This design was run with modified .lib files in place of the original ASAP7 PDK's. Gate delays, capacitances and power were changed (see the excerpt below), so these are not the results of the original ASAP7. The PDK's .lef, .gds and wire RC files are unchanged.

`config.mk`:
```
export PLATFORM = asap7
export DESIGN_NAME = wishbone_1mst_to_nslv
export DESIGN_NICKNAME = d
export VERILOG_FILES = /design/src/rtl/wishbone_nslv_pkg.sv /design/src/rtl/wb_addr_decoder.sv /design/src/rtl/wishbone_1mst_to_nslv.sv
export SDC_FILE = /design/constraint.sdc
export NUM_CORES = 1
export LEC_CHECK = 0
export BC_NLDM_LIB_FILES = /design/modified/asap7sc7p5t_AO_RVT_FF_nldm_211120.lib /design/modified/asap7sc7p5t_INVBUF_RVT_FF_nldm_220122.lib /design/modified/asap7sc7p5t_OA_RVT_FF_nldm_211120.lib /design/modified/asap7sc7p5t_SIMPLE_RVT_FF_nldm_211120.lib /design/modified/asap7sc7p5t_SEQ_RVT_FF_nldm_220123.lib
export BUFFER_PORTS_ARGS = -buffer_cell BUFx2_ASAP7_75t_R
export CORE_MARGIN = 1
export CORE_UTILIZATION = 45
export CORNER = BC
export CTS_CLUSTER_SIZE = 10
export DETAILED_ROUTE_END_ITERATION = 8
export PLACE_DENSITY = 0.86
export SLEW_MARGIN = 40
export SYNTH_ARGS = -nofsm -noshare
export SYNTH_HDL_FRONTEND = slang
export SYNTH_SLANG_ARGS = --single-unit
```
`constraint.sdc`:
```
# times in ps, capacitances in fF
create_clock -name wb_clk_i -period 170 [get_ports wb_clk_i]
set_clock_uncertainty 20 [all_clocks]
set_input_delay 17 -clock wb_clk_i [delete_from_list [all_inputs] [get_ports wb_clk_i]]
set_output_delay 17 -clock wb_clk_i [all_outputs]
set_load 2 [all_outputs]
```
`src/rtl/wishbone_nslv_pkg.sv`:
```
// Shared types and constants for the one-master to N-slave Wishbone splitter.
package wishbone_nslv_pkg;

    localparam int WB_DW = 32;
    localparam int WB_AW = 32;

    localparam logic [WB_DW-1:0] ERR_DATA_DEF = 32'hDEADBEEF;

    typedef enum logic [1:0] {
        IDLE     = 2'd0,
        ACTIVE   = 2'd1,
        RESP     = 2'd2,
        RESP_ERR = 2'd3
    } wb_state_e;

    // A one-slave build still needs a 1-bit index.
    function automatic int idx_width(input int n);
        return (n > 1) ? $clog2(n) : 1;
    endfunction

endpackage

```
`src/rtl/wb_addr_decoder.sv`:
```
// Combinational base/mask address decode; the lowest matching slave index wins.
module wb_addr_decoder
    import wishbone_nslv_pkg::*;
#(
    parameter int                        NB_SLV    = 4,
    parameter logic [NB_SLV*WB_AW-1:0]   ADDR_BASE = {32'h30030000, 32'h30020000, 32'h30010000, 32'h30000000},
    parameter logic [NB_SLV*WB_AW-1:0]   ADDR_MASK = {4{32'hFFFF0000}},
    localparam int                       IDX_W     = idx_width(NB_SLV)
)(
    input  logic [WB_AW-1:0] i_adr,
    output logic             o_hit,
    output logic [IDX_W-1:0] o_idx
);

    always_comb begin
        o_hit = 1'b0;
        o_idx = '0;
        // Walk from the top so the lowest index is the last one written.
        for (int i = NB_SLV - 1; i >= 0; i--) begin
            if ((i_adr & ADDR_MASK[i*WB_AW +: WB_AW]) ==
                (ADDR_BASE[i*WB_AW +: WB_AW] & ADDR_MASK[i*WB_AW +: WB_AW])) begin
                o_hit = 1'b1;
                o_idx = IDX_W'(i);
            end
        end
    end

endmodule

```
`src/rtl/wishbone_1mst_to_nslv.sv`:
```
// Routes one Wishbone classic master to NB_SLV slaves with one outstanding access,
// answering unmapped addresses and hung slaves with an error ack and interrupt pulse.
//
// state    | meaning
// ---------+-----------------------------------------------------------------
// IDLE     | waiting for cyc&stb; request latched on the sampling edge
// ACTIVE   | selected slave strobed, waiting for its ack or the timeout
// RESP     | master ack high this cycle with the slave's read data
// RESP_ERR | next edge raises master ack with ERR_DATA and pulses err_irq
module wishbone_1mst_to_nslv
    import wishbone_nslv_pkg::*;
#(
    parameter int                        NB_SLV    = 4,
    parameter logic [NB_SLV*WB_AW-1:0]   ADDR_BASE = {32'h30030000, 32'h30020000, 32'h30010000, 32'h30000000},
    parameter logic [NB_SLV*WB_AW-1:0]   ADDR_MASK = {4{32'hFFFF0000}},
    parameter int                        TIMEOUT   = 255,
    parameter logic [WB_DW-1:0]          ERR_DATA  = ERR_DATA_DEF
)(
    input  logic                      wb_clk_i,
    input  logic                      wb_rst_i,
    input  logic                      wbs_m_cyc_i,
    input  logic                      wbs_m_stb_i,
    input  logic                      wbs_m_we_i,
    input  logic [3:0]                wbs_m_sel_i,
    input  logic [WB_AW-1:0]          wbs_m_adr_i,
    input  logic [WB_DW-1:0]          wbs_m_dat_i,
    output logic                      wbs_m_ack_o,
    output logic [WB_DW-1:0]          wbs_m_dat_o,
    output logic [NB_SLV-1:0]         wbs_s_cyc_o,
    output logic [NB_SLV-1:0]         wbs_s_stb_o,
    output logic                      wbs_s_we_o,
    output logic [3:0]                wbs_s_sel_o,
    output logic [WB_AW-1:0]          wbs_s_adr_o,
    output logic [WB_DW-1:0]          wbs_s_dat_o,
    input  logic [NB_SLV*WB_DW-1:0]   wbs_s_dat_i,
    input  logic [NB_SLV-1:0]         wbs_s_ack_i,
    output logic                      err_irq,
    output logic [WB_AW-1:0]          err_adr
);

    localparam int IDX_W = idx_width(NB_SLV);
    localparam int CNT_W = $clog2(TIMEOUT + 1);
    localparam logic [CNT_W-1:0] CNT_LAST = CNT_W'(TIMEOUT - 1);

    wb_state_e          r_state;
    logic [IDX_W-1:0]   r_idx;
    logic [CNT_W-1:0]   r_cnt;
    logic [NB_SLV-1:0]  r_s_req;
    logic               r_m_ack;
    logic [WB_DW-1:0]   r_m_dat;
    logic               r_s_we;
    logic [3:0]         r_s_sel;
    logic [WB_AW-1:0]   r_s_adr;
    logic [WB_DW-1:0]   r_s_dat;
    logic               r_err_irq;
    logic [WB_AW-1:0]   r_err_adr;

    logic               w_hit;
    logic [IDX_W-1:0]   w_idx;
    logic               w_sel_ack;
    logic [WB_DW-1:0]   w_sel_dat;
    logic [NB_SLV-1:0]  w_onehot;

    wb_addr_decoder #(
        .NB_SLV    (NB_SLV),
        .ADDR_BASE (ADDR_BASE),
        .ADDR_MASK (ADDR_MASK)
    ) u_dec (
        .i_adr (wbs_m_adr_i),
        .o_hit (w_hit),
        .o_idx (w_idx)
    );

    // Only an ack from the slave we are actually strobing counts.
    assign w_sel_ack = wbs_s_ack_i[r_idx] & r_s_req[r_idx];
    assign w_sel_dat = wbs_s_dat_i[r_idx*WB_DW +: WB_DW];
    assign w_onehot  = NB_SLV'(1) << r_idx;

    always_ff @(posedge wb_clk_i) begin
        if (wb_rst_i) begin
            r_state   <= IDLE;
            r_idx     <= '0;
            r_cnt     <= '0;
            r_s_req   <= '0;
            r_m_ack   <= 1'b0;
            r_m_dat   <= '0;
            r_s_we    <= 1'b0;
            r_s_sel   <= '0;
            r_s_adr   <= '0;
            r_s_dat   <= '0;
            r_err_irq <= 1'b0;
            r_err_adr <= '0;
        end else begin
            r_m_ack   <= 1'b0;
            r_err_irq <= 1'b0;
            case (r_state)
                IDLE: begin
                    // While an error ack is still on the bus the master has not yet dropped stb.
                    if (wbs_m_cyc_i && wbs_m_stb_i && !r_m_ack) begin
                        r_s_adr <= wbs_m_adr_i;
                        r_s_dat <= wbs_m_dat_i;
                        r_s_sel <= wbs_m_sel_i;
                        r_s_we  <= wbs_m_we_i;
                        r_idx   <= w_idx;
                        r_cnt   <= '0;
                        r_state <= w_hit ? ACTIVE : RESP_ERR;
                    end
                end
                ACTIVE: begin
                    if (!wbs_m_cyc_i) begin
                        r_s_req <= '0;
                        r_state <= IDLE;
                    end else if (w_sel_ack) begin
                        r_m_dat <= w_sel_dat;
                        r_m_ack <= 1'b1;
                        r_s_req <= '0;
                        r_state <= RESP;
                    end else if (r_cnt == CNT_LAST) begin
                        r_s_req <= '0;
                        r_state <= RESP_ERR;
                    end else begin
                        r_s_req <= w_onehot;
                        r_cnt   <= r_cnt + 1'b1;
                    end
                end
                RESP: begin
                    r_state <= IDLE;
                end
                RESP_ERR: begin
                    r_m_ack   <= 1'b1;
                    r_m_dat   <= ERR_DATA;
                    r_err_irq <= 1'b1;
                    r_err_adr <= r_s_adr;
                    r_state   <= IDLE;
                end
                default: r_state <= IDLE;
            endcase
        end
    end

    assign wbs_m_ack_o = r_m_ack;
    assign wbs_m_dat_o = r_m_dat;
    assign wbs_s_cyc_o = r_s_req;
    assign wbs_s_stb_o = r_s_req;
    assign wbs_s_we_o  = r_s_we;
    assign wbs_s_sel_o = r_s_sel;
    assign wbs_s_adr_o = r_s_adr;
    assign wbs_s_dat_o = r_s_dat;
    assign err_irq     = r_err_irq;
    assign err_adr     = r_err_adr;

endmodule
```
`asap7_excerpts/config.mk`:
```
# Excerpt of asap7/config.mk
# The design's config.mk overrides what is set with ?=.
export DONT_USE_CELLS          = *x1p*_ASAP7* *xp*_ASAP7*
export DONT_USE_CELLS          += SDF* ICG*
export IO_PLACER_H             ?= M4
export IO_PLACER_V             ?= M5
export PLACE_DENSITY ?= 0.60
export MIN_ROUTING_LAYER       ?= M2
export MIN_CLK_ROUTING_LAYER   ?= M4
export MAX_ROUTING_LAYER       ?= M7
```
`asap7_excerpts/tech.lef`:
```
# Excerpt of asap7/lef/asap7_tech_1x_201209.lef
LAYER M2
  TYPE ROUTING ;
  DIRECTION HORIZONTAL ;
  WIDTH 0.018 ;
  PITCH 0.045 0.036 ;
END M2
LAYER M3
  TYPE ROUTING ;
  DIRECTION VERTICAL ;
  PITCH 0.036 ;
  WIDTH 0.018 ;
END M3
LAYER M4
  TYPE ROUTING ;
  DIRECTION HORIZONTAL ;
  PITCH 0.048 ;
  WIDTH 0.024 ;
END M4
LAYER M5
  TYPE ROUTING ;
  DIRECTION VERTICAL ;
  PITCH 0.048 ;
  WIDTH 0.024 ;
END M5
LAYER M6
  TYPE ROUTING ;
  DIRECTION HORIZONTAL ;
  PITCH 0.064 ;
  WIDTH 0.032 ;
END M6
LAYER M7
  TYPE ROUTING ;
  DIRECTION VERTICAL ;
  PITCH 0.064 ;
  WIDTH 0.032 ;
  TYPE ROUTING ;
  DIRECTION VERTICAL ;
END M7
# Excerpt of asap7/lef/asap7sc7p5t_28_R_1x_220121a.lef
SITE asap7sc7p5t
  CLASS CORE ;
  SIZE 0.054 BY 0.270 ;
END asap7sc7p5t
```
`asap7_excerpts/setRC.tcl`:
```
# Excerpt of asap7/setRC.tcl
# Resistance in kohm and capacitance in fF, per um of wire. Final timing uses extracted values instead.
set_layer_rc -layer M2 -resistance 4.62311E-02 -capacitance 1.84542E-01
set_layer_rc -layer M3 -resistance 3.63251E-02 -capacitance 1.53955E-01
set_layer_rc -layer M4 -resistance 2.03083E-02 -capacitance 1.89434E-01
set_layer_rc -layer M5 -resistance 1.93005E-02 -capacitance 1.71593E-01
set_layer_rc -layer M6 -resistance 1.18619E-02 -capacitance 1.76146E-01
set_layer_rc -layer M7 -resistance 1.25311E-02 -capacitance 1.47030E-01
set_wire_rc -signal -resistance 3.23151E-02 -capacitance 1.73323E-01
set_wire_rc -clock -resistance 5.13971E-02 -capacitance 1.44549E-01
```
`asap7_excerpts/modified/cells.lib`:
```
/* modified .lib: these are not the original PDK's values */
/* An excerpt, not the whole library; the values are the modified ones that the flow read. It holds,
   for a selection of cell families, the type with the most total area after synthesis of run 1. It
   also covers part of the worst setup path after layout of run 1. Some of that path's arcs have
   their delay table, with only the index points near the path's slews and loads. Further tables are
   examples, with their first few index points only. Units and nominal conditions, the same in each
   file, are given once. Everything else is left out. */
/* /design/modified/asap7sc7p5t_AO_RVT_FF_nldm_211120.lib (modified) */
library (asap7sc7p5t_AO_RVT_FF_nldm_211120) {
  delay_model : table_lookup;
  capacitive_load_unit (1,ff);
  leakage_power_unit : "1pW";
  time_unit : "1ps";
  voltage_unit : "1V";
  nom_voltage : 0.77;
  lu_table_template (delay_template_7x7_x1) {
    variable_1 : input_net_transition;
    variable_2 : total_output_net_capacitance;
  }
  cell (AOI211x1_ASAP7_75t_R) {
    area : 0.17496;
    leakage_power () {
      value : 78.0637;
    }
    pin (Y) {
      direction : output;
      function : "(!A1 * !B * !C) + (!A2 * !B * !C)";
      max_capacitance : 46.08;
      timing () {
        related_pin : "A2";
        timing_sense : negative_unate;
        timing_type : combinational;
        cell_rise (delay_template_7x7_x1) {
          index_1 ("5, 10, 20");
          index_2 ("0.72, 1.44, 2.88");
          values ( \
            "8.5006, 11.0431, 16.0075", \
            "9.35118, 11.9197, 16.9216", \
            "10.5486, 13.3729, 18.507" \
          );
        }
      }
    }
    pin (A1) {
      direction : input;
      capacitance : 1.37365;
      rise_capacitance : 1.36065;
      fall_capacitance : 1.37365;
    }
    pin (A2) {
      direction : input;
      capacitance : 1.4955;
      rise_capacitance : 1.47178;
      fall_capacitance : 1.4955;
    }
    pin (B) {
      direction : input;
      capacitance : 1.46261;
      rise_capacitance : 1.43814;
      fall_capacitance : 1.46261;
    }
    pin (C) {
      direction : input;
      capacitance : 1.58952;
      rise_capacitance : 1.58952;
      fall_capacitance : 1.58705;
    }
  }
}
/* /design/modified/asap7sc7p5t_INVBUF_RVT_FF_nldm_220122.lib (modified) */
library (asap7sc7p5t_INVBUF_RVT_FF_nldm_211120) {
  lu_table_template (delay_template_7x7_x1) {
    variable_1 : input_net_transition;
    variable_2 : total_output_net_capacitance;
  }
  power_lut_template (power_template_7x7_x1) {
    variable_1 : input_transition_time;
    variable_2 : total_output_net_capacitance;
  }
  cell (BUFx12f_ASAP7_75t_R) {
    area : 0.26244;
    pin (Y) {
      direction : output;
      function : "A";
      max_capacitance : 368.64;
      timing () {
        related_pin : "A";
        timing_sense : positive_unate;
        timing_type : combinational;
        cell_fall (delay_template_7x7_x1) {
          index_1 ("20, 40, 80");
          index_2 ("5.76, 11.52");
          values ( \
            "17.7079, 19.5577", \
            "22.2855, 24.2301", \
            "28.735, 30.7915" \
          );
        }
      }
    }
    pin (A) {
      direction : input;
      capacitance : 3.22617;
      rise_capacitance : 3.22617;
      fall_capacitance : 3.22017;
    }
  }
  cell (BUFx2_ASAP7_75t_R) {
    area : 0.0729;
    leakage_power () {
      value : 140.036;
    }
    pin (Y) {
      direction : output;
      function : "A";
      max_capacitance : 92.16;
    }
    pin (A) {
      direction : input;
      capacitance : 0.715532;
      rise_capacitance : 0.715532;
      fall_capacitance : 0.715115;
    }
  }
  cell (INVx1_ASAP7_75t_R) {
    area : 0.04374;
    leakage_power () {
      value : 34.247;
    }
    pin (Y) {
      direction : output;
      function : "!A";
      max_capacitance : 46.08;
      internal_power () {
        related_pin : "A";
        rise_power (power_template_7x7_x1) {
          index_1 ("5, 10, 20");
          index_2 ("0.72, 1.44, 2.88");
          values ( \
            "0.202948, 0.209018, 0.213998", \
            "0.195404, 0.199057, 0.202755", \
            "0.198039, 0.199467, 0.200658" \
          );
        }
      }
    }
    pin (A) {
      direction : input;
      capacitance : 0.881994;
      rise_capacitance : 0.881945;
      fall_capacitance : 0.881994;
    }
  }
  cell (INVx4_ASAP7_75t_R) {
    area : 0.08748;
    pin (Y) {
      direction : output;
      function : "!A";
      max_capacitance : 184.32;
      timing () {
        related_pin : "A";
        timing_sense : negative_unate;
        timing_type : combinational;
        cell_rise (delay_template_7x7_x1) {
          index_1 ("20, 40");
          index_2 ("2.88, 5.76, 11.52");
          values ( \
            "7.86512, 10.6776, 15.0169", \
            "10.4229, 14.1385, 19.9804" \
          );
        }
      }
    }
    pin (A) {
      direction : input;
      capacitance : 3.34536;
      rise_capacitance : 3.34536;
      fall_capacitance : 3.3406;
    }
  }
}
/* /design/modified/asap7sc7p5t_OA_RVT_FF_nldm_211120.lib (modified) */
library (asap7sc7p5t_OA_RVT_FF_nldm_211120) {
  lu_table_template (delay_template_7x7_x1) {
    variable_1 : input_net_transition;
    variable_2 : total_output_net_capacitance;
  }
  power_lut_template (power_template_7x7_x1) {
    variable_1 : input_transition_time;
    variable_2 : total_output_net_capacitance;
  }
  cell (OA211x2_ASAP7_75t_R) {
    area : 0.11664;
    leakage_power () {
      value : 161.509;
    }
    pin (Y) {
      direction : output;
      function : "(A1 * B * C) + (A2 * B * C)";
      max_capacitance : 92.16;
      timing () {
        related_pin : "A1";
        timing_sense : positive_unate;
        timing_type : combinational;
        cell_rise (delay_template_7x7_x1) {
          index_1 ("5, 10");
          index_2 ("1.44, 2.88");
          values ( \
            "14.3257, 16.4602", \
            "15.3762, 17.4399" \
          );
        }
      }
      internal_power () {
        related_pin : "C";
        when : "(!A1 * A2 * B)";
        rise_power (power_template_7x7_x1) {
          index_1 ("5, 10");
          index_2 ("1.44, 2.88");
          values ( \
            "0.290245, 0.297833", \
            "0.287554, 0.294884" \
          );
        }
      }
    }
    pin (A1) {
      direction : input;
      capacitance : 0.676458;
      rise_capacitance : 0.670799;
      fall_capacitance : 0.676458;
    }
    pin (A2) {
      direction : input;
      capacitance : 0.713024;
      rise_capacitance : 0.712584;
      fall_capacitance : 0.713024;
    }
    pin (B) {
      direction : input;
      capacitance : 0.546271;
      rise_capacitance : 0.546271;
      fall_capacitance : 0.537864;
    }
    pin (C) {
      direction : input;
      capacitance : 0.559076;
      rise_capacitance : 0.559076;
      fall_capacitance : 0.548928;
    }
  }
}
/* /design/modified/asap7sc7p5t_SIMPLE_RVT_FF_nldm_211120.lib (modified) */
library (asap7sc7p5t_SIMPLE_RVT_FF_nldm_250407) {
  lu_table_template (delay_template_7x7) {
    variable_1 : input_net_transition;
    variable_2 : total_output_net_capacitance;
  }
  cell (AND3x1_ASAP7_75t_R) {
    area : 0.08748;
    cell_leakage_power : 59.9685;
    leakage_power () {
      value : 59.9685;
    }
    pin (Y) {
      direction : output;
      function : "(A * B * C)";
      max_capacitance : 46.08;
      timing () {
        related_pin : "B";
        timing_sense : positive_unate;
        timing_type : combinational;
        cell_rise (delay_template_7x7) {
          index_1 ("10, 20");
          index_2 ("0.72, 1.44");
          values ( \
            "20.1992, 23.1598", \
            "22.3204, 25.2974" \
          );
        }
      }
    }
    pin (A) {
      direction : input;
      capacitance : 0.881985;
      rise_capacitance : 0.88077;
      fall_capacitance : 0.881985;
    }
    pin (B) {
      direction : input;
      capacitance : 0.826803;
      rise_capacitance : 0.826803;
      fall_capacitance : 0.811723;
    }
    pin (C) {
      direction : input;
      capacitance : 0.871313;
      rise_capacitance : 0.871313;
      fall_capacitance : 0.855195;
    }
  }
  cell (NAND2x1_ASAP7_75t_R) {
    area : 0.08748;
    cell_leakage_power : 77.4042;
    leakage_power () {
      value : 77.4042;
    }
    pin (Y) {
      direction : output;
      function : "(!A) + (!B)";
      max_capacitance : 46.08;
      timing () {
        related_pin : "A";
        timing_sense : negative_unate;
        timing_type : combinational;
        cell_fall (delay_template_7x7) {
          index_1 ("10, 20");
          index_2 ("1.44, 2.88");
          values ( \
            "7.0451, 9.60276", \
            "8.21493, 11.1342" \
          );
        }
      }
    }
    pin (A) {
      direction : input;
      capacitance : 1.38109;
      rise_capacitance : 1.38109;
      fall_capacitance : 1.338;
    }
    pin (B) {
      direction : input;
      capacitance : 1.3831;
      rise_capacitance : 1.38104;
      fall_capacitance : 1.3831;
    }
  }
  cell (NOR2x1_ASAP7_75t_R) {
    area : 0.08748;
    cell_leakage_power : 73.8554;
    leakage_power () {
      value : 73.8554;
    }
    pin (Y) {
      direction : output;
      function : "(!A * !B)";
      max_capacitance : 46.08;
      timing () {
        related_pin : "A";
        timing_sense : negative_unate;
        timing_type : combinational;
        cell_rise (delay_template_7x7) {
          index_1 ("5, 10, 20");
          index_2 ("0.72, 1.44, 2.88");
          values ( \
            "6.79579, 8.68784, 12.3885", \
            "8.01646, 9.9689, 13.688", \
            "9.58907, 11.9169, 16.0495" \
          );
        }
      }
    }
    pin (A) {
      direction : input;
      capacitance : 1.37269;
      rise_capacitance : 1.32647;
      fall_capacitance : 1.37269;
    }
    pin (B) {
      direction : input;
      capacitance : 1.39128;
      rise_capacitance : 1.39128;
      fall_capacitance : 1.38881;
    }
  }
  cell (OR2x2_ASAP7_75t_R) {
    area : 0.08748;
    cell_leakage_power : 92.9151;
    leakage_power () {
      value : 92.9151;
    }
    pin (Y) {
      direction : output;
      function : "(A) + (B)";
      max_capacitance : 92.16;
    }
    pin (A) {
      direction : input;
      capacitance : 0.694684;
      rise_capacitance : 0.679428;
      fall_capacitance : 0.694684;
    }
    pin (B) {
      direction : input;
      capacitance : 0.692171;
      rise_capacitance : 0.692171;
      fall_capacitance : 0.69148;
    }
  }
  cell (OR3x2_ASAP7_75t_R) {
    area : 0.10206;
    pin (Y) {
      direction : output;
      function : "(A) + (B) + (C)";
      max_capacitance : 92.16;
      timing () {
        related_pin : "A";
        timing_sense : positive_unate;
        timing_type : combinational;
        cell_fall (delay_template_7x7) {
          index_1 ("10, 20, 40");
          index_2 ("11.52, 23.04, 46.08");
          values ( \
            "26.4845, 35.974, 54.1151", \
            "28.3795, 37.8932, 56.0375", \
            "32.0996, 41.6136, 59.7617" \
          );
        }
      }
    }
    pin (A) {
      direction : input;
      capacitance : 0.792031;
      rise_capacitance : 0.792031;
      fall_capacitance : 0.790779;
    }
    pin (B) {
      direction : input;
      capacitance : 0.741892;
      rise_capacitance : 0.727563;
      fall_capacitance : 0.741892;
    }
    pin (C) {
      direction : input;
      capacitance : 0.778524;
      rise_capacitance : 0.762745;
      fall_capacitance : 0.778524;
    }
  }
}
/* /design/modified/asap7sc7p5t_SEQ_RVT_FF_nldm_220123.lib (modified) */
library (asap7sc7p5t_SEQ_RVT_FF_nldm_220123) {
  lu_table_template (delay_template_7x7) {
    variable_1 : input_net_transition;
    variable_2 : total_output_net_capacitance;
  }
  power_lut_template (passive_power_template_7x1) {
    variable_1 : input_transition_time;
  }
  cell (DFFHQNx1_ASAP7_75t_R) {
    area : 0.2916;
    leakage_power () {
      value : 254.68;
    }
    pin (QN) {
      direction : output;
      function : "IQN";
      max_capacitance : 46.08;
    }
    pin (CLK) {
      direction : input;
      capacitance : 0.725594;
      rise_capacitance : 0.719254;
      fall_capacitance : 0.725594;
      internal_power () {
        when : "(!D * !QN)";
        fall_power (passive_power_template_7x1) {
          index_1 ("5, 10, 20");
          values ( \
            "0.664244, 0.658882, 0.65411" \
          );
        }
      }
    }
    pin (D) {
      direction : input;
      capacitance : 0.863676;
      rise_capacitance : 0.863676;
      fall_capacitance : 0.860766;
    }
    ff (IQN,IQNN) {
      clocked_on : "CLK";
      next_state : "!D";
    }
  }
  cell (DFFHQNx3_ASAP7_75t_R) {
    area : 0.32076;
    pin (QN) {
      direction : output;
      function : "IQN";
      max_capacitance : 92.16;
      timing () {
        related_pin : "CLK";
        timing_sense : non_unate;
        timing_type : rising_edge;
        cell_fall (delay_template_7x7) {
          index_1 ("5, 10, 20");
          index_2 ("5.76, 11.52, 23.04");
          values ( \
            "44.167, 50.9296, 61.1375", \
            "45.4235, 52.1875, 62.3949", \
            "47.6501, 54.4152, 64.6079" \
          );
        }
      }
    }
    pin (CLK) {
      direction : input;
      capacitance : 0.725822;
      rise_capacitance : 0.720037;
      fall_capacitance : 0.725822;
    }
    pin (D) {
      direction : input;
      capacitance : 0.864081;
      rise_capacitance : 0.864081;
      fall_capacitance : 0.861127;
    }
    ff (IQN,IQNN) {
      clocked_on : "CLK";
      next_state : "!D";
    }
  }
}
```
The following results are with the modified .lib, not the original.
# --- After elaboration in Yosys (flattened, before gate mapping) ---
# Index checks and enable logic that the tools add are counted.
# Widths: inputs -> output; s select.
totals:
  reg_bits: 151
  input_bits: 205
  output_inout_bits: 143
  word_cells: 75
classes:
  add_sub_neg: 1
  order_cmp: 1
  n_eq_ne: 14
  shift: 2
  mux: 33
  bitwise: 1
  n_reduce_logical: 11
ops:
  columns: ["cell", "count"]
  rows:
  - ["$shiftx 128x8->32", 1]
  - ["$eq 16x14->1 const B", 4]
  - ["$mux 32", 2]
  - ["$pmux 32 s2", 1]
  - ["$mux 8", 4]
  - ["$mux 2", 9]
  - ["$pmux 8 s2", 1]
  - ["$mux 4", 3]
  - ["$ne 2x2->1 const B", 5]
  - ["$mux 1", 9]
  - ["$add 8x1->8 const B", 1]
  - ["$eq 8x8->1 const B", 1]
  - ["$pmux 2 s3", 1]
  - ["$reduce_and 5->1", 1]
  - ["$bmux 1 s2", 2]
  - ["$eq 2x2->1 const B", 2]
  - ["$ne 4x4->1 const B", 1]
  - ["$reduce_and 2->1", 2]
  - ["$reduce_bool 2->1", 2]
  - ["$shl 1x2->4 const A", 1]
  - ["$lt 2x3->1 const B", 1]
  - ["$reduce_and 3->1", 1]
  - ["$eq 2x1->1 const B", 1]
  - ["$logic_and 1x1->1", 2]
  - ["other kinds (5)", 5]

# --- Longest topological paths before layout ---
# Gate-level depths: netlist of run 1.
logic_depth:
  depth_word: 8
  ltp_mapped: 8
  depth_no_buf: 6

# --- Cells and area by module ---
# From an unflattened synthesis of run 1, not the netlist that was laid out.
hier_totals:
  cells_unflattened: 964
  hier_area_um2: 113.228
modules_own_cells:
  columns: ["module", "instances", "cells_each", "area_each_um2", "seq_area_each_um2"]
  rows:
  - ["wishbone_1mst_to_nslv", 1, 950, 111.916, 44.032]
  - ["wb_addr_decoder", 1, 14, 1.312, 0.000]

# --- Least setup slack after synthesis of run 1 ---
# Ideal clock, no wire load.
synth_timing:
  path_type: "register to register"
  from: "register r_cnt[4]"
  to: "register r_cnt[6]"
  setup_ps: 12.2
  t_arrival_ps: 164.3
  required_time_ps: 137.8
  setup_slack_ps: -26.5
  path_stages_with_launch: 8
  path_buffers: 1
  period_less_slack_ps: 196.5
  path_cell_list: "DFFHQNx1 > OR4x1 > OR5x1 > NAND3x1 > AO21x2 > BUFx6f > AND3x1 > OA31x2"
synth_between:
  elab_chain_len: 5
  elab_cells_between_ends: 8
  cone_classes: "add/sub: 1; eq/ne: 2; mux: 4; reduce/logical: 1"
synth_rtl:
  columns: ["element", "line_no", "text"]
  rows:
  - ["start, declared", "wishbone_1mst_to_nslv.sv:47", "logic [CNT_W-1:0] r_cnt;"]
  - ["start signal, assigned", "wishbone_1mst_to_nslv.sv:123", "r_cnt <= r_cnt + 1'b1;"]
  - ["$add 8x1->8", "wishbone_1mst_to_nslv.sv:123", null]
  - ["$mux 8", "wishbone_1mst_to_nslv.sv:118", "end else if (r_cnt == CNT_LAST) begin"]
  - ["$mux 8", "wishbone_1mst_to_nslv.sv:113", "end else if (w_sel_ack) begin"]
  - ["$mux 8", "wishbone_1mst_to_nslv.sv:110", "if (!wbs_m_cyc_i) begin"]
  - ["$pmux 8 s2", "wishbone_1mst_to_nslv.sv:96", "case (r_state)"]
# Parallel ways exist; a longest one is shown, timed or not. The select of a mux whose other input is x is not followed.
# A chain may end at the register's enable or synchronous reset.

# --- Worst setup path in the final report of run 1 ---
layout_timing:
  from: "register r_idx[0]"
  to: "register r_m_dat[20] (netlist: wbs_m_dat_o[20])"
layout_between:
  elab_chain_len: 5
  elab_cells_between_ends: 11
  cone_classes: "eq/ne: 1; shift: 1; mux: 7; bitwise: 1; reduce/logical: 1"
layout_rtl:
  columns: ["element", "line_no", "text"]
  rows:
  - ["start, declared", "wishbone_1mst_to_nslv.sv:46", "logic [IDX_W-1:0] r_idx;"]
  - ["start signal, assigned", "wishbone_1mst_to_nslv.sv:104", "r_idx <= w_idx;"]
  - ["branches (longest 5 deep; another with $shiftx 128x8->32)", null, null]
  - ["end signal, assigned", "wishbone_1mst_to_nslv.sv:114", "r_m_dat <= w_sel_dat;"]
  - ["end, declared", "wishbone_1mst_to_nslv.sv:50", "logic [WB_DW-1:0] r_m_dat;"]
# Several ways; the timed one is not identified. The select of a mux whose other input is x is not followed.

# --- The excerpt's cells in the synthesized netlist of run 1 ---
synth_cell_usage:
  columns: ["cell_type", "count", "total_area_um2"]
  rows:
  - ["DFFHQNx1", 151, 44.032]
  - ["OA211x2", 188, 21.928]
  - ["INVx1", 214, 9.360]
  - ["NAND2x1", 106, 9.273]
  - ["OR2x2", 69, 6.036]
  - ["BUFx2", 63, 4.593]
  - ["AOI211x1", 8, 1.400]
  - ["AND3x1", 15, 1.312]
  - ["NOR2x1", 6, 0.525]
  - ["OR3x2", 2, 0.204]
  - ["INVx4", 1, 0.087]
  - ["types not in the excerpt (21)", 137, 14.405]
  - ["all cells", 960, 113.155]

# --- Slew, load and delay along the final worst setup path of run 1 ---
# With extracted wires. A load is pins plus wire; the timer also models wire resistance, so a delay can differ from the table's value at that load.
layout_launch:
  path_type: "register to register"
  launch_clock_arrival_ps: 76.9
layout_path_arcs:
  columns: ["cell_type", "pins", "edges", "wire_delay_in_ps", "input_slew_ps", "fanout", "output_load_fF", "cell_delay_ps", "out_arrival_ps"]
  rows:
  - ["DFFHQNx3", "CLK -> QN", "rise -> fall", 0.0, 18.1, 5, 7.93, 49.3, 126.2]
  - ["INVx4", "A -> Y", "fall -> rise", 1.4, 27.1, 3, 3.46, 9.2, 136.8]
  - ["AND3x1", "B -> Y", "rise -> rise", 0.5, 11.6, 1, 0.86, 21.1, 158.4]
  - ["OR3x2", "B -> Y", "rise -> rise", 0.1, 11.2, 4, 6.61, 14.0, 172.4]
  - ["NAND2x1", "A -> Y", "rise -> fall", 0.4, 15.7, 2, 1.93, 8.6, 181.4]
  - ["OR3x2", "A -> Y", "fall -> fall", 0.2, 11.8, 7, 14.26, 26.9, 208.5]
  - ["BUFx12f", "A -> Y", "fall -> fall", 3.5, 32.8, 5, 9.79, 20.6, 232.5]
  - ["AOI211x1", "A2 -> Y", "fall -> rise", 4.3, 17.3, 1, 1.19, 12.0, 248.7]
layout_capture:
  t_arrival_ps: 248.9
  required_time_ps: 213.9
  setup_slack_ps: -35.0

The following results are with the modified .lib, not the original.
==> impl_metrics.ini, run 1 <==
[floorplanning]
ios = 348
coreArea_um2 = 248
dieArea_um2 = 319
die_h_um = 17.9
start_util = 0.457
die_x_um = 17.9
std_cell_rows = 58

[pwr]
leakagePower_nw = 237
ir_drop_uv = 13100
power_density_nw_per_um2 = 19500

[logic_synthesis]
synth.largest_area_cell = DFFHQNx1
yosysTopAreaCellShare = 0.389
ys_top_cells_by_count = INVx1, OA211x2, DFFHQNx1, NAND2x1, OR2x2
ys_seq_area_frac = 0.389
syn_inst = 960
yosys_register_bits = 151
synth_nets = 1165
synth_area_leaders = DFFHQNx1, OA211x2, INVx1, NAND2x1, OR2x2
avgSynthCellArea_um2 = 0.118
async_reset_ff_frac = 0
yosys_warnings = 1
yosys.cell_types.count = 32
ys.flop_type = DFFHQNx1
yosysMostFrequentCell = INVx1
synth_area_um2 = 113

[cells_and_area]
multiInputGateArea_um2 = 54.3
fillers = 695
num-nets-final = 2316
syn_to_final_growth_pct = 90.8
seq_area_um2 = 44.1
stdcell_area_um2 = 216
drive_above_1_share = 0.743
antenna_cells = 0

[run]
max-cap-violations = 0

[worst_hold_path]
hold_depth = 7
hold_path_end = wbs_m_dat_o[3]
holdCritStartpoint = wbs_s_dat_i[3]
hp-class = in2reg

[cts]
clock-root-buffer = BUFx4
cts_htree_levels = 4
insertion_delay_ps = 77
clock-sinks = 151
clk_path_buf_depth = 2
cts_tree = done
path_clk_slew_ps = 19
numCtsBuffers = 17

[routing]
dr_wl_m3_um = 3290
route.vias.total = 15970
topRoutingLayerUsed = M7
drt.antenna.violating_nets = 0
wl_per_cell_um = 2.83
wirelength_um = 6350
dr.pass1.iters = 4
drc_errors = 0
m2Wirelength_um = 1510
drt_iter0_drc = 456
wl_m4_um = 857
via_per_inst = 7.13

[critical_path]
r2r-end = wbs_m_dat_o[20]
max_stage_delay_ps = 49
worstPathMaxFanout = 7
arrival_ps = 249
critPathSlowestCell = DFFHQNx3
end_kind = flop
rr_startpoint = r_idx[0]
worstSetupPathType = reg2reg
ff2ff_path_depth = 7
crit_chain = INVx4 -> AND3x1 -> OR3x2 -> NAND2x1 -> OR3x2 -> BUFx12f -> AOI211x1
r2r_slack_ps = -35
cp_common_cell = OR3x2
start_kind = flop
required_ps = 214

[timing]
slew_viol_final = 0
post-route-min-period_ps = 205
post-route-period-util = 1.21
tightest_slew_ps = 97.7
maxSlewHeadroom = 0.695
final-hold-violation-count = 29
fin_ws_ps = -35.0
rsz0062_at_grt = true
fmax_mhz = 4880
setup_viol = 270
holdWs_ps = -13.7

[global_route]
grt_max_degree = 35
grt_pass1_vias = 11933
grt_pass1_wl_um = 6280
grt_use_total = 0.154
grt_overflow = 0

[place]
post-place-ws_ps = -31.2
port_buffers = 347
place_congestion = 0.567
dp_hpwl_um = 2220
placed_area_um2 = 143

[run_status]
violations = hold timing, setup timing
outcome = complete, but fails checks
metal layers:
| layer | GRT usage | vias to the layer above |
|---|---|---|
| M3 | 0.345 | 2036 |
| M2 | 0.278 | 7931 |
| M4 | 0.0656 | 546 |
| M1 | - | 5435 |
| M7 | 0 | - |
| M6 | 0 | 8 |
| M5 | 0.0565 | 14 |
area by class of cell:
cell class              instances  area share
clock buffers                  17      0.0156
well taps                     116      0.0157
inverters                     216      0.0467
flip-flops and latches        151       0.204
multi-input cells             515       0.252
clock inverters                15      0.0175
repair buffers               1210       0.449
critical path, delay by kind of cell, from the launching register on:
family / cells / cell delay (ps)
AO/OA/AOI/OAI: 1 / 12
buffers and inverters: 2 / 30
flip-flops: 1 / 49
AND/OR/NAND/NOR: 4 / 71
placed cells by master (no fill, tap or decap), types with 2 or more instances in the layout:
master	Yosys	layout
AOI211x1	8	8
NAND2x2	0	2
OA21x2	16	16
AND3x1	15	13
BUFx10	0	16
INVx8	0	2
INVx1	214	178
OA211x2	188	188
OR2x2	69	68
NOR2x1	6	6
INVx2	0	36
OR3x2	2	3
NAND3x2	0	2
BUFx4f	1	2
OR4x1	6	6
DFFHQNx1	151	147
BUFx2	63	882
AND3x4	1	5
OAI22x1	2	2
BUFx12f	0	4
NAND2x1	106	104
AO21x1	7	7
AND2x2	5	5
INVx4	1	4
CKINVDCx10	0	3
BUFx6f	5	54
DFFHQNx2	0	3
CKINVDCx8	0	3
AOI21x1	4	4
OAI21x1	29	29
AO21x2	2	2
OR3x1	38	37
INVx5	0	2
BUFx3	12	268
timing repair:
action | in CTS | in global routing
hold buffers | 303 | 374
gates cloned | 14 | 5
setup buffers | 50 | 49
hold endpoints to repair | 118 | 101
pin swaps | 23 | 18
setup endpoints to repair | 243 | 292
gates resized for setup | 149 | 103
worst max path at each step:
stage                      endpoint        from  cells past startpoint
detailed placement  wbs_m_dat_o[31]    r_idx[0]                      6
global route        wbs_m_dat_o[14]    r_idx[0]                      7
finish              wbs_m_dat_o[20]    r_idx[0]                      7
CTS                        r_cnt[6]    r_idx[0]                      7
global placement    wbs_m_dat_o[31]    r_idx[0]                      6
floorplan                  r_cnt[6]  r_state[0]                      8
flip-flops by register name, indices dropped and copies added, names as in the netlist:
| name | flops |
|---|---|
| err_adr | 32 |
| wbs_m_dat_o | 32 |
| wbs_s_adr_o | 32 |
| wbs_s_dat_o | 32 |
| r_cnt | 8 |
| wbs_s_cyc_o | 4 |
| wbs_s_sel_o | 4 |
| r_idx | 2 |
| r_state | 2 |
| err_irq | 1 |
| wbs_m_ack_o | 1 |
| wbs_s_we_o | 1 |
report_power, final:
part	switching [mW]	internal (mW)
Sequential	0.0484	1.30
Combinational	0.529	0.681
Clock	0.972	0.685
cell families (layout without fill, tap and decap cells):
| kind of cell | count (synthesis) | after routing | synth area share |
|---|---|---|---|
| compound gates | 258 | 258 | 0.268 |
| buf+inv | 297 | 1458 | 0.141 |
| flops | 151 | 151 | 0.389 |
| simple gates | 254 | 257 | 0.201 |
per-stage QoR:
stage	util	hold WS (ps)	power [mW]	TNS, ps	std cells
floorplan	-	14.1	1.78	-1491	960
global placement	0.579	16.3	2.01	-2662	1415
detailed placement	0.579	16.2	2.02	-2779	1415
CTS	0.735	-43.5	3.83	-2351	1814
global route	0.872	-13.9	4.26	-4263	2240
finish	0.872	-13.7	4.22	-3941	2240
Note: power is estimated with default switching activity, not from simulation.
==> inputs of run 2 (changes only) <==
CORE_UTILIZATION = 30   (was 45)
PLACE_DENSITY = 0.64   (was 0.86)
SKIP_LAST_GASP = 1   (was default)
The following results are with the modified .lib, not the original.
==> run 2 against run 1 <==
  * The run still ends with hold timing, setup timing unresolved
  * Final area grew 3.1%
  * Clock power fell by 8%
  * Final cell count increased by 3.4%
  * Largest cell class unchanged
==> impl_metrics.ini, run 2 (synthesis results as in run 1) <==
[routing]
wl_m4_um = 675
m2Wirelength_um = 1550
drt_iter0_drc = 294
drt.antenna.violating_nets = 0
dr_wl_m3_um = 2670
wirelength_um = 5240
route.vias.total = 14854
topRoutingLayerUsed = M7
wl_per_cell_um = 2.26
drc_errors = 0
dr.pass1.iters = 4
via_per_inst = 6.41

[pwr]
switching_share = 0.336
power_density_nw_per_um2 = 18400
total_power_mw = 4.10
leakagePower_nw = 251
p_switching_mw = 1.38
ir_drop_uv = 9730
pwr-share-seq = 0.327
p_int_mw = 2.72
p_comb_frac = 0.299
p_clk_frac = 0.374

[cells_and_area]
num-nets-final = 2366
seq_area_um2 = 44.1
syn_to_final_growth_pct = 96.7
final_common_cell = BUFx2
antenna_cells = 0
drive_above_1_share = 0.749
layout_common_cells = BUFx2, BUFx3, OA211x2
multiInputGateArea_um2 = 54.5
fillers = 1469

[timing]
post-route-min-period_ps = 200
fin_ws_ps = -29.9
maxSlewHeadroom = 0.767
final-hold-violation-count = 31
post-route-period-util = 1.18
rsz0062_at_grt = true
setup_viol = 197
fin_tns_setup_ps = -2249
holdWs_ps = -14.8
slew_viol_final = 0
fmax_mhz = 5000
tightest_slew_ps = 74.7

[global_route]
grt_pass1_wl_um = 5960
grt_max_degree = 35
grt_pass1_vias = 11623
grt_use_total = 0.102
grt_overflow = 0

[run_status]
outcome = complete, but fails checks
violations = hold timing, setup timing

[cts]
numCtsBuffers = 17
clock-root-buffer = BUFx4
cts_htree_levels = 4
cts_tree = done
path_clk_slew_ps = 19
clock-sinks = 151
insertion_delay_ps = 79
clk_path_buf_depth = 2

[place]
port_buffers = 347
post-place-ws_ps = -30.1
place_congestion = 0.564
dp_hpwl_um = 2460

[run]
max-cap-violations = 0

[floorplanning]
std_cell_rows = 71
die_x_um = 21.4
die_h_um = 21.4
coreArea_um2 = 372
dieArea_um2 = 459
ios = 348
start_util = 0.304

[critical_path]
start_kind = flop
critPathSlowestCell = DFFHQNx3
end_kind = flop
arrival_ps = 250
worst-path-buf-inv = 2
max_stage_delay_ps = 48
crit_chain = BUFx3 -> BUFx6f -> NAND2x1 -> OA211x2 -> OAI21x1 -> OA211x2
cp_common_cell = OA211x2
worstSetupPathType = reg2reg
worstPathMaxFanout = 21
crit_family = buffers and inverters
required_ps = 220

[worst_hold_path]
hp-class = in2reg
==> run 2: cell types whose count changed in the layout (fill, tap and decap cells not counted), moves of 3 or more <==
cell and change:
CKINVDCx10 -3, BUFx2 +29, BUFx4f +4, CKINVDCx6p67 +4, BUFx6f +5, BUFx12f +12, OR2x6 +3, CKINVDCx8 -3
INVx6 +3
==> run 2: worst paths after layout <==
check | from | endpoint | slack (ps) | cells past startpoint
hold reg to reg | wbs_m_dat_o[22] | wbs_m_dat_o[22] | 17 | 1
hold / removal | wbs_s_dat_i[83] | wbs_m_dat_o[19] | -15 | 7
setup reg to reg | r_idx[0] | wbs_m_dat_o[27] | -30 | 6
setup / recovery | r_idx[0] | wbs_m_dat_o[27] | -30 | 6
==> run 2: cell type report <==
cell class              count  area share
multi-input cells         515       0.245
flip-flops and latches    151       0.198
well taps                 142      0.0186
clock buffers              20      0.0176
clock inverters            12      0.0111
repair buffers           1260       0.464
inverters                 216      0.0452
==> run 2: routing by layer <==
layer | global-route usage | vias up
M1 | - | 5532
M3 | 0.205 | 1409
M2 | 0.210 | 7587
M5 | 0.0341 | 8
M4 | 0.0468 | 312
M6 | 0 | 6
M7 | 0 | -
==> run 2: worst min-delay path, delay by kind of cell <==
family / cells / cell delay (ps)
compound gates: 3 / 33
buf+inv: 3 / 37
simple gates: 1 / 5
==> run 2: what timing repair did <==
item                                    4_1_cts  5_1_grt
gates cloned                                 23        1
pin swaps                                    18       18
gates resized for setup                     254       34
endpoints found under the setup margin      273      292
setup buffers                                71       22
hold buffers                                320      387
hold endpoints to repair                    129       97
==> run 2: power groups by stage <==
| stage | clock network [mW] | logic (mW) | registers, mW |
|---|---|---|---|
| global placement | 0 | 0.651 | 1.38 |
| CTS | 1.54 | 0.960 | 1.34 |
| floorplan | 0 | 0.404 | 1.37 |
| finish | 1.53 | 1.22 | 1.34 |
| detailed placement | 0 | 0.654 | 1.38 |
| global route | 1.58 | 1.26 | 1.34 |
==> run 2: stage by stage <==
stage,instances,utilization,instance area [um2]
after global placement,1462,0.394,146
after floorplan,960,-,114
after CTS,1908,0.516,192
final,2316,0.599,223
after global routing,2316,0.599,223
after detailed placement,1462,0.394,146
==> inputs of run 3 (changes only) <==
MAX_ROUTING_LAYER = M5   (was default)
SKIP_CTS_REPAIR_TIMING = 1   (was default)
The following results are with the modified .lib, not the original.
==> run 3 against run 2 <==
  * Worst hold slack got worse by 25 ps
  * Sequential power about the same
  * Register-to-register slack about the same
  * Final area decreased by 15%
  * First-iteration DRC count decreased by 28%
  * Wire length decreased by 29%
  * Non-clock buffer count decreased by 439
  * Combinational power decreased by 22%
  * Clock power about the same
  * The flow still finishes with violations (hold timing, setup timing)
  * Count of clock-buffer cells in the layout increased by 3
  * Via count decreased by 21%
==> impl_metrics.ini, run 3 (synthesis results as in run 1) <==
[pwr]
pwr-share-seq = 0.353
p_switching_mw = 1.17
p_int_mw = 2.63
total_power_mw = 3.80
p_clk_frac = 0.398
ir_drop_uv = 7510
switching_share = 0.308
power_density_nw_per_um2 = 20100
leakagePower_nw = 216
p_comb_frac = 0.249

[critical_path]
worstSetupPathType = reg2reg
worstPathMaxFanout = 7
arrival_ps = 242
required_ps = 214
end_kind = flop
start_kind = flop
r2r_slack_ps = -28

[run_status]
outcome = complete, but fails checks
violations = hold timing, setup timing

[cts]
cts_htree_levels = 4
clock-sinks = 151
clock-root-buffer = BUFx4
numCtsBuffers = 17
path_clk_slew_ps = 16
insertion_delay_ps = 74
cts_tree = done
clk_path_buf_depth = 2

[cells_and_area]
fillers = 1674
seq_area_um2 = 44.1
antenna_cells = 0
final_common_cell = BUFx2
num-nets-final = 1926
multiInputGateArea_um2 = 53.9
drive_above_1_share = 0.685
layout_common_cells = BUFx2, BUFx3, OA211x2
stdcell_area_um2 = 188
syn_to_final_growth_pct = 66.5

[place]
port_buffers = 347
placed_area_um2 = 146
place_congestion = 0.604
dp_hpwl_um = 2390

[timing]
rsz0062_at_grt = true
post-route-period-util = 1.17
final-hold-violation-count = 101
post-route-min-period_ps = 198
fmax_mhz = 5040
slew_viol_final = 0
fin_tns_setup_ps = -2456
tightest_slew_ps = 157
maxSlewHeadroom = 0.510
fin_ws_ps = -28.5
holdWs_ps = -40.2
setup_viol = 129

[floorplanning]
dieArea_um2 = 459
die_h_um = 21.4
die_x_um = 21.4
ios = 348
coreArea_um2 = 372
std_cell_rows = 71
start_util = 0.304

[global_route]
grt_use_total = 0.104
grt_pass1_wl_um = 4670
grt_pass1_vias = 8974
grt_overflow = 0
grt_max_degree = 102

[routing]
drt_iter0_drc = 211
via_per_inst = 6.24
dr.pass1.iters = 4
route.vias.total = 11701
drt.antenna.violating_nets = 0
wl_per_cell_um = 1.98
drc_errors = 0
wirelength_um = 3710

[worst_hold_path]
hp-class = in2reg

[run]
max-cap-violations = 0
## run 3: changes by cell type in the layout (fill, tap and decap cells not counted), moves of 3 or more
| cell | change |
|---|---|
| BUFx12f | -3 |
| BUFx2 | -391 |
| BUFx3 | -38 |
| CKINVDCx6p67 | -5 |
| BUFx6f | -9 |
| INVx3 | +4 |
| BUFx16f | +4 |
## run 3: metal layers
| metal | vias up | GRT usage | routed length (um) |
|---|---|---|---|
| M4 | 169 | 0.0457 | 429 |
| M6 | 0 | - | 0 |
| M1 | 4653 | - | - |
| M7 | - | - | 0 |
| M5 | 0 | 0.0296 | 148 |
| M3 | 817 | 0.141 | 1760 |
| M2 | 6062 | 0.178 | 1370 |
## run 3: path summary, 6_finish.rpt
path | from | end | depth (start not counted)
setup / recovery | r_idx[0] | r_cnt[7] | 7
hold / removal | wbs_s_dat_i[84] | wbs_m_dat_o[20] | 5
setup reg to reg | r_idx[0] | r_cnt[7] | 7
hold reg to reg | wbs_m_dat_o[29] | wbs_m_dat_o[29] | 1
## run 3: cell type report
class	count	area share
inverter	216	0.0535
clock buffer	23	0.0247
timing repair buffer	821	0.375
tap	142	0.0220
clock inverter	9	0.00418
multi-input combinational	514	0.286
sequential	151	0.234
## run 3: critical path, cell delays in order (launching register included)
cell and delay (ps):
DFFHQNx3 48, INVx4 8, AND3x1 21, OR3x2 12
AO21x2 23, BUFx3 21, AND3x1 21, OA21x2 12
## run 3: power by group through the flow
stage	combinational (mW)	sequential, mW	clock [mW]
after floorplan	0.404	1.37	0
after global placement	0.650	1.38	0
after detailed placement	0.652	1.38	0
after CTS	0.654	1.33	1.53
after global routing	0.980	1.34	1.57
final	0.946	1.34	1.51
## run 3: per-stage QoR
step	std cells	utilization	hold WS [ps]	worst slack, ps
2_1_floorplan	960	-	14.1	-21.5
5_1_grt	1876	0.507	-43.9	-30.2
3_3_place_gp	1450	0.393	16.4	-27.6
6_report	1876	0.507	-40.2	-28.5
4_1_cts	1482	0.407	-55.9	-28.5
3_5_place_dp	1450	0.393	16.1	-28.7
